File: config.mk
export PLATFORM = ihp-sg13g2
export DESIGN_NAME = vga_timing_gen
export DESIGN_NICKNAME = d
export VERILOG_FILES = /design/src/rtl/vga_timing_gen.sv
export SDC_FILE = /design/constraint.sdc
export NUM_CORES = 1
export LEC_CHECK = 0
export CAP_MARGIN = 20
export CORE_UTILIZATION = 50
export DETAILED_ROUTE_END_ITERATION = 10
export DONT_BUFFER_PORTS = 1
export PLACE_DENSITY = 0.77
export SLEW_MARGIN = 20
export SYNTH_ARGS = -nofsm -noshare
export SYNTH_HDL_FRONTEND = slang
export SYNTH_SLANG_ARGS = --single-unit
File: constraint.sdc
create_clock -name vgaclk -period 1.4 [get_ports vgaclk]
set_clock_uncertainty 0.2 [all_clocks]
set_input_delay 0.28 -clock vgaclk [delete_from_list [all_inputs] [get_ports vgaclk]]
set_output_delay 0.28 -clock vgaclk [all_outputs]
set_load 0.05 [all_outputs]
File: src/rtl/vga_timing_gen.sv
// 640x480 VGA timing source: pixel coordinates, syncs, display enable and line/frame strobes.
// Optional completed-frame counter is built only when VGA_FRAME_CNT_EN is defined.
module vga_timing_gen #(
  parameter int H_ACTIVE = 640,
  parameter int H_FP     = 16,
  parameter int H_SYNC   = 96,
  parameter int H_BP     = 48,
  parameter int V_ACTIVE = 480,
  parameter int V_FP     = 10,
  parameter int V_SYNC   = 2,
  parameter int V_BP     = 33,
  parameter int CLK_DIV  = 1
) (
  input  logic        vgaclk,
  input  logic        resetn,
  output logic        pix_en,
  output logic [9:0]  x,
  output logic [9:0]  y,
  output logic        hsync,
  output logic        vsync,
  output logic        active,
  output logic        line_start,
  output logic        frame_start,
  output logic [15:0] frame_count
);

  localparam int H_TOTAL = H_ACTIVE + H_FP + H_SYNC + H_BP;
  localparam int V_TOTAL = V_ACTIVE + V_FP + V_SYNC + V_BP;

  localparam logic [9:0] H_LAST    = 10'(H_TOTAL - 1);
  localparam logic [9:0] V_LAST    = 10'(V_TOTAL - 1);
  localparam logic [9:0] HS_FIRST  = 10'(H_ACTIVE + H_FP);
  localparam logic [9:0] HS_LAST   = 10'(H_ACTIVE + H_FP + H_SYNC - 1);
  localparam logic [9:0] VS_FIRST  = 10'(V_ACTIVE + V_FP);
  localparam logic [9:0] VS_LAST   = 10'(V_ACTIVE + V_FP + V_SYNC - 1);
  localparam logic [9:0] H_ACT_LIM = 10'(H_ACTIVE);
  localparam logic [9:0] V_ACT_LIM = 10'(V_ACTIVE);
  localparam logic [1:0] DIV_LAST  = 2'(CLK_DIV - 1);

  logic [1:0] div_cnt_q, div_cnt_d;
  logic       pix_tick;
  logic       pix_en_q;

  logic [9:0] hcnt_q, hcnt_d;
  logic [9:0] vcnt_q, vcnt_d;

  logic [9:0] x_q, y_q;
  logic       hsync_q, hsync_d;
  logic       vsync_q, vsync_d;
  logic       active_q, active_d;
  logic       line_start_q, line_start_d;
  logic       frame_start_q, frame_start_d;

  // With CLK_DIV=1 the divider sits at zero and every vgaclk is a pixel.
  assign pix_tick  = (div_cnt_q == DIV_LAST);
  assign div_cnt_d = pix_tick ? 2'd0 : div_cnt_q + 2'd1;

  always_comb begin
    hcnt_d = hcnt_q;
    vcnt_d = vcnt_q;
    if (pix_tick) begin
      if (hcnt_q == H_LAST) begin
        hcnt_d = 10'd0;
        vcnt_d = (vcnt_q == V_LAST) ? 10'd0 : vcnt_q + 10'd1;
      end else begin
        hcnt_d = hcnt_q + 10'd1;
      end
    end
  end

  // Decode from the counters so every output describes the same pixel as x/y.
  always_comb begin
    hsync_d       = !((hcnt_q >= HS_FIRST) && (hcnt_q <= HS_LAST));
    vsync_d       = !((vcnt_q >= VS_FIRST) && (vcnt_q <= VS_LAST));
    active_d      = (hcnt_q < H_ACT_LIM) && (vcnt_q < V_ACT_LIM);
    line_start_d  = (hcnt_q == 10'd0);
    frame_start_d = (hcnt_q == 10'd0) && (vcnt_q == 10'd0);
  end

  always_ff @(posedge vgaclk) begin
    if (!resetn) begin
      div_cnt_q     <= 2'd0;
      pix_en_q      <= 1'b0;
      hcnt_q        <= 10'd0;
      vcnt_q        <= 10'd0;
      x_q           <= 10'd0;
      y_q           <= 10'd0;
      hsync_q       <= 1'b1;
      vsync_q       <= 1'b1;
      active_q      <= 1'b0;
      line_start_q  <= 1'b0;
      frame_start_q <= 1'b0;
    end else begin
      div_cnt_q <= div_cnt_d;
      pix_en_q  <= pix_tick;
      hcnt_q    <= hcnt_d;
      vcnt_q    <= vcnt_d;
      if (pix_tick) begin
        x_q           <= hcnt_q;
        y_q           <= vcnt_q;
        hsync_q       <= hsync_d;
        vsync_q       <= vsync_d;
        active_q      <= active_d;
        line_start_q  <= line_start_d;
        frame_start_q <= frame_start_d;
      end
    end
  end

`ifdef VGA_FRAME_CNT_EN
  logic [15:0] frame_cnt_q, frame_cnt_d;
  logic        frame_end;

  assign frame_end   = pix_tick && (hcnt_q == H_LAST) && (vcnt_q == V_LAST);
  assign frame_cnt_d = frame_end ? frame_cnt_q + 16'd1 : frame_cnt_q;

  always_ff @(posedge vgaclk) begin
    if (!resetn) begin
      frame_cnt_q <= 16'd0;
    end else begin
      frame_cnt_q <= frame_cnt_d;
    end
  end

  assign frame_count = frame_cnt_q;
`else
  assign frame_count = 16'd0;
`endif

  assign pix_en      = pix_en_q;
  assign x           = x_q;
  assign y           = y_q;
  assign hsync       = hsync_q;
  assign vsync       = vsync_q;
  assign active      = active_q;
  assign line_start  = line_start_q;
  assign frame_start = frame_start_q;

endmodule

==> flow_summary.rst, run 1 <==
.. list-table::
   :header-rows: 1

   * - Metric
     - Value
   * - Final worst-path cycle share
     - 0.9472
   * - Initial Utilization
     - 0.5284
   * - Max-capacitance violation count
     - 0
   * - Die X-Extent
     - 126.5 microns
   * - Die outline height
     - 126.5 microns
   * - Via-to-Cell Ratio
     - 5.235
   * - Pre-antenna DRT Iters
     - 4
   * - I/O pin cnt
     - 44
   * - Combinational share of power
     - 0.041
   * - Total routing resource utilization after global routing
     - 0.06350
   * - Total of flip-flops plus latches after synthesis
     - 48
   * - Total clock buffers created by CTS
     - 9
   * - Sink count of the clock tree
     - 48
   * - Total power draw
     - 2512 uW
   * - Fraction of power consumed by the clock network
     - 0.203
   * - Maximum operating frequency
     - 0.7541 GHz
   * - Slew Limit Headroom
     - 0.8956
   * - Summed negative setup slack over all endpoints
     - 0 ns
   * - Pins over their fanout limit
     - 0
   * - VDD IR-drop max
     - 4373 uV
   * - Number of different library cells in the post-synthesis netlist
     - 29
   * - NumNets Final
     - 336
   * - Number of fillers in the final layout
     - 435
   * - Transition time at the pin with the least slew margin
     - 0.2619 ns
   * - Leakage power of the design
     - 0.2039 uW
   * - Per-cell routed wire length
     - 21.45 microns
   * - Count of nets left with antenna violations after detail routing
     - 0
   * - Fin Hold WS
     - 0.04009 ns
   * - Weighted congestion reported at the end of routability-driven placement
     - 0.4983
   * - Maximum number of pins on one net before global-route repair
     - 9
   * - Cell Area, Synth
     - 4189 sq um
   * - DPL Wire Length
     - 5.480 mm
   * - Row cnt
     - 23
   * - Skew-Pair Late Insertion Delay
     - 0.23 ns
   * - Routed Wire Length
     - 7.120 mm
   * - Total global routing overflow
     - 0
   * - Top_reg_cell synth
     - dfrbpq_1
   * - H-Tree Depth
     - 3
   * - Shortest period the worst path allows
     - 1.326 ns
   * - Launching element type of the critical path
     - flop
   * - Synthesized instance count
     - 252
   * - Internal power
     - 2118 uW
   * - CTS tree
     - built
   * - Worst setup EP type
     - flop
   * - Count of synthesis-stage warnings from yosys
     - 1
   * - Via count of the first global-routing pass
     - 1776
   * - Hold violation total from the final report
     - 0
   * - DRC violations left
     - 0
   * - Class of the most critical setup path
     - flop to flop
   * - RSZ-0062 raised after global routing
     - no
   * - Clock Tree Root
     - buf_4
   * - Wire length of the first global-routing pass
     - 11.20 mm
   * - Result of the run
     - complete, no violations
   * - Fin worst setup slack
     - 0.07399 ns
   * - Tapcells
     - 0
   * - Vias post-DR
     - 1738
   * - Switching share of power
     - 0.1571
   * - Worst-case setup slack after placement
     - 0.05804 ns
   * - Fraction of the yosys area taken by sequential cells
     - 0.5613
   * - Critical path arrival
     - 1.24 ns
   * - Die footprint
     - 16010 sq um
   * - Final setup violation count
     - 0
   * - Initial antenna violation count
     - 0
   * - Pins over their slew limit
     - 0
   * - Proportion of power drawn by flip-flops and latches
     - 0.756
   * - CTS clk-pin slew, worst paths
     - 0.05 ns
   * - Quantity of I/O buffers inserted on ports
     - 0
   * - Maximum fanout along the worst path
     - 6
   * - Power density over cell area
     - 517.8 nW/um^2
   * - Antenna diode instance count
     - 0
   * - CTS Buffer Depth
     - 2
   * - Synthesized area per cell
     - 16.62 sq um
   * - Ratio of cells with drive above 1 in the final layout
     - 0.05422
   * - Synth-to-layout area growth
     - 15.81%
   * - Switch Pwr
     - 394.7 uW
   * - Standard cell core area
     - 7929 sq um
   * - Violation count after the first detailed-route iteration
     - 96
   * - Hold crit path type
     - primary input to flop
   * - Worst Path Required
     - 1.31 ns
==> worst max-delay path, cell delays in order, from the launching register on <==
cell      delay (ns)
dfrbpq_1        0.20
and3_2          0.15
and4_1          0.25
nand2b_1        0.13
nor4_1          0.17
a21o_1          0.11
==> repair_timing <==
action / in CTS / in global routing
endpoints found under the hold margin: 6 / 0
gates resized for setup: 0 / 2
hold buffers: 1 / 0
setup buffers: 0 / 7
endpoints found under the setup margin: 0 / 9
==> power groups by stage <==
stage                     clock [uW]  combinational [uW]  sequential [uW]
after global routing             579                 113             1900
after floorplan                    0                90.4             1920
after global placement             0                90.8             1920
after CTS                        532                96.2             1900
after detailed placement           0                92.2             1920
final                            510                 102             1900
==> metrics by stage <==
stage               instances    util  cell area, sq um
global placement          315  0.5858              4645
detailed placement        315  0.5858              4645
global route              332  0.6119              4852
floorplan                 314       -              4639
CTS                       325  0.6043              4792
finish                    332  0.6119              4852
==> metal layers <==
layer	track usage	wire, microns	vias to the layer above
Metal5	0	0	-
Metal1	-	-	958
Metal3	0.09403	2930	39
Metal4	0	161	0
Metal2	0.1692	4028	741
==> layout make-up <==
cell class | count | area, sq um | share of cell area
tie | 64 | 464.5 | 0.09574
timing repair buffer | 35 | 272.2 | 0.05610
inverter | 4 | 21.77 | 0.004488
clock buffer | 9 | 130.6 | 0.02693
multi-input combinational | 172 | 1611 | 0.3321
sequential | 48 | 2351 | 0.4847
==> cell families (layout without fill, tap and decap cells) <==
logic type	count (synthesis)	after routing	share of synthesized area
AND/OR/NAND/NOR	121	121	0.2495
flip-flops	48	48	0.5613
AO/OA/AOI/OAI	33	33	0.07275
buffers and inverters	30	48	0.05067
XOR/XNOR	18	18	0.06237
other	2	64	0.003465
==> layout by cell type (no fill, tap or decap), types with 9 or more instances in the layout <==
cell | synthesis | final
xor2_1 | 11 | 11
tielo | 1 | 16
nand3_1 | 9 | 9
a21oi_1 | 23 | 23
buf_1 | 25 | 29
dfrbpq_1 | 48 | 48
buf_4 | 0 | 9
nor2_1 | 23 | 23
nand2_1 | 53 | 53
tiehi | 1 | 48
==> state kept, by name, indices dropped and copies added (netlist names) <==
name         count
hsync            1
vcnt_q          10
y               10
div_cnt_q        2
hcnt_q          10
frame_start      1
line_start       1
active           1
pix_en           1
vsync            1
x               10
==> synth_stat cells (2+ instances only) <==
| master | n | share of area |
|---|---|---|
| nor4_2 | 2 | 0.010 |
| or2_1 | 4 | 0.0087 |
| nor3_1 | 3 | 0.0065 |
| and3_1 | 3 | 0.0091 |
| buf_1 | 25 | 0.043 |
| xnor2_1 | 7 | 0.024 |
| o21ai_1 | 8 | 0.017 |
| nor4_1 | 5 | 0.013 |
| or4_1 | 2 | 0.0069 |
| dfrbpq_1 | 48 | 0.56 |
| nand3_1 | 9 | 0.019 |
| nand4_1 | 6 | 0.016 |
| a21oi_1 | 23 | 0.050 |
| nand2_1 | 53 | 0.092 |
| xor2_1 | 11 | 0.038 |
| and2_1 | 4 | 0.0087 |
| nand2b_1 | 2 | 0.0043 |
| nor2_1 | 23 | 0.040 |
| inv_1 | 4 | 0.0052 |
==> path summary, 6_finish.rpt <==
check                                   from            to  slack (ns)  depth (start not counted)
worst max-delay path               hcnt_q[3]     vcnt_q[3]        0.07                          5
worst min-delay path                  resetn     hcnt_q[4]        0.04                          2
worst max register to register     hcnt_q[3]     vcnt_q[3]        0.07                          5
worst min register to register  div_cnt_q[1]  div_cnt_q[0]        0.14                          1
No activity file was read; power rests on OpenSTA's default activity.
==> run 2: changes to the inputs <==
--- a/config.mk
+++ b/config.mk
@@ -5,11 +5,10 @@
 export SDC_FILE = /design/constraint.sdc
 export NUM_CORES = 1
 export LEC_CHECK = 0
-export CAP_MARGIN = 20
-export CORE_UTILIZATION = 50
+export CORE_UTILIZATION = 61
 export DETAILED_ROUTE_END_ITERATION = 10
 export DONT_BUFFER_PORTS = 1
-export PLACE_DENSITY = 0.77
+export PLACE_DENSITY = 0.9
 export SLEW_MARGIN = 20
 export SYNTH_ARGS = -nofsm -noshare
 export SYNTH_HDL_FRONTEND = slang
==> flow_summary.rst, run 2 (synthesized netlist as in run 1, its figures left out) <==
.. list-table::
   :header-rows: 1

   * - Metric
     - Value
   * - Total power draw
     - 2513 uW (was 2512 uW)
   * - CTS tree
     - built (unchanged)
   * - Count of nets left with antenna violations after detail routing
     - 0 (unchanged)
   * - Ratio of cells with drive above 1 in the final layout
     - 0.04573 (was 0.05422)
   * - Initial antenna violation count
     - 0 (unchanged)
   * - Wire length of the first global-routing pass
     - 11.32 mm (was 11.20 mm)
   * - Quantity of I/O buffers inserted on ports
     - 0 (unchanged)
   * - I/O pin cnt
     - 44 (unchanged)
   * - CTS Buffer Depth
     - 2 (unchanged)
   * - Pins over their fanout limit
     - 0 (unchanged)
   * - Commonest cells after routing, fill and taps aside
     - nand2_1 (53), dfrbpq_1 (48), tiehi (48) (unchanged)
   * - Die X-Extent
     - 117.9 microns (was 126.5 microns)
   * - Summed negative setup slack over all endpoints
     - 0 ns (unchanged)
   * - Clock Tree Root
     - buf_4 (unchanged)
   * - Sink count of the clock tree
     - 48 (unchanged)
   * - Leakage power of the design
     - 0.1305 uW (was 0.2039 uW)
   * - CTS clk-pin slew, worst paths
     - 0.05 ns (about the same)
   * - Standard cell core area
     - 6554 sq um (was 7929 sq um)
   * - DRC violations left
     - 0 (unchanged)
   * - Final worst-path cycle share
     - 0.9735 (was 0.9472)
   * - H-Tree Depth
     - 3 (unchanged)
   * - Via count of the first global-routing pass
     - 1830 (was 1776)
   * - Transition time at the pin with the least slew margin
     - 0.2519 ns (was 0.2619 ns)
   * - DPL Wire Length
     - 5.458 mm (was 5.480 mm)
   * - Skew-Pair Late Insertion Delay
     - 0.23 ns (about the same)
   * - Per-cell routed wire length
     - 21.16 microns (was 21.45 microns)
   * - Worst setup EP type
     - flop (unchanged)
   * - Cell-by-cell listing of the critical path
     - and3_2, and4_2, nand2b_1, nor4_1, a21o_1 (was and3_2, and4_1, nand2b_1, nor4_1, a21o_1)
   * - Total global routing overflow
     - 0 (unchanged)
   * - Fin Hold WS
     - 0.04738 ns (was 0.04009 ns)
   * - Slew Limit Headroom
     - 0.8995 (was 0.8956)
   * - Total clock buffers created by CTS
     - 9 (unchanged)
   * - Slowest stage cell, crit path
     - dfrbpq_1 (was and4_1)
   * - Hold crit path type
     - primary input to flop (unchanged)
   * - Maximum fanout along the worst path
     - 6 (unchanged)
   * - Class of the most critical setup path
     - flop to flop (unchanged)
   * - Maximum operating frequency
     - 0.7337 GHz (was 0.7541 GHz)
   * - Via-to-Cell Ratio
     - 5.451 (was 5.235)
   * - RSZ-0062 raised after global routing
     - no (unchanged)
   * - Max-capacitance violation count
     - 0 (unchanged)
   * - Final setup violation count
     - 0 (unchanged)
   * - Routed Wire Length
     - 6.942 mm (was 7.120 mm)
   * - VDD IR-drop max
     - 4373 uV (about the same)
   * - Die outline height
     - 117.9 microns (was 126.5 microns)
   * - Result of the run
     - complete, no violations (unchanged)
   * - Hold violation total from the final report
     - 0 (unchanged)
   * - Total routing resource utilization after global routing
     - 0.07301 (was 0.06350)
   * - Synth-to-layout area growth
     - 14.98% (was 15.81%)
   * - Shortest period the worst path allows
     - 1.363 ns (was 1.326 ns)
   * - NumNets Final
     - 332 (was 336)
   * - Worst Path Required
     - 1.31 ns (about the same)
   * - Power density over cell area
     - 521.8 nW/um^2 (was 517.8 nW/um^2)
   * - Pins over their slew limit
     - 0 (unchanged)
   * - Launching element type of the critical path
     - flop (unchanged)
   * - Antenna diode instance count
     - 0 (unchanged)
   * - Tapcells
     - 0 (unchanged)
   * - Post-Route Utilization
     - 0.7351 (was 0.6119)
   * - Weighted congestion reported at the end of routability-driven placement
     - 0.5261 (was 0.4983)
   * - Initial Utilization
     - 0.6393 (was 0.5284)
   * - Vias post-DR
     - 1788 (was 1738)
   * - Critical Path Max Stage Delay
     - 0.24 ns (was 0.25 ns)
   * - Number of standard cells in the layout, taps in and fillers out
     - 328 (was 332)
   * - Maximum number of pins on one net before global-route repair
     - 9 (unchanged)
   * - Critical path arrival
     - 1.27 ns (was 1.24 ns)
   * - Placed cell count
     - 314 (was 315)
   * - Die footprint
     - 13890 sq um (was 16010 sq um)
   * - Commonest non-fill, non-tap cell in the layout
     - nand2_1 (unchanged)
   * - Pre-antenna DRT Iters
     - 4 (unchanged)
   * - Row cnt
     - 21 (was 23)
   * - Violation count after the first detailed-route iteration
     - 95 (was 96)
==> run 2: cell count changes in the layout (fill, tap and decap cells not counted) <==
cell and delta:
and4_1 -1, buf_2 -4, and4_2 +1
==> run 2: path summary, 6_finish.rpt <==
check / from / end / slack [ns] / cells after the start
setup reg to reg: hcnt_q[2] / vcnt_q[3] / 0.04 / 5
hold / removal: resetn / vcnt_q[1] / 0.05 / 2
hold reg to reg: hcnt_q[6] / x[6] / 0.14 / 2
setup / recovery: hcnt_q[2] / vcnt_q[3] / 0.04 / 5
==> run 2: cell type report <==
cell class	instances	area, sq um
Clock buffer	9	130.6
Fill cell	282	1736
Inverter	4	21.77
Multi-Input combinational cell	172	1613
Sequential cell	48	2351
Tie cell	64	464.5
Timing Repair Buffer	31	235.9
==> run 2: repair_timing <==
item	in CTS	in global routing
endpoints found under the hold margin	6	0
endpoints found under the setup margin	0	5
setup buffers	0	4
gates resized for setup	0	1
hold buffers	1	0
==> run 2: critical path, delay by kind of cell, from the launching register on <==
kind	cells	cell delay, ns
AO/OA/AOI/OAI	1	0.11
AND/OR/NAND/NOR	4	0.69
flip-flops	1	0.24
==> run 2: metrics by stage <==
step	setup slack, ns	instance area [sq um]
6_report	0.03704	4817
3_5_place_dp	0.03542	4638
3_3_place_gp	0.05482	4638
4_1_cts	0.01864	4785
2_1_floorplan	0.1194	4639
5_1_grt	0.001392	4817
==> run 2: per-layer routing <==
metal   track usage  wire length, microns  vias to the layer above  share of wire
Metal1            -                     -                      954              -
Metal2       0.1975                  3755                      787           0.54
Metal3       0.1062                  2942                       45           0.42
Metal4            0                   234                        2          0.034
Metal5            0                     9                        -         0.0013
==> run 2: where the power goes <==
group          total, uW  internal, uW  switching, uW
sequential          1900          1860           36.8
combinational       96.6          14.3           82.3
clock                516           236            279
total               2510          2110            398
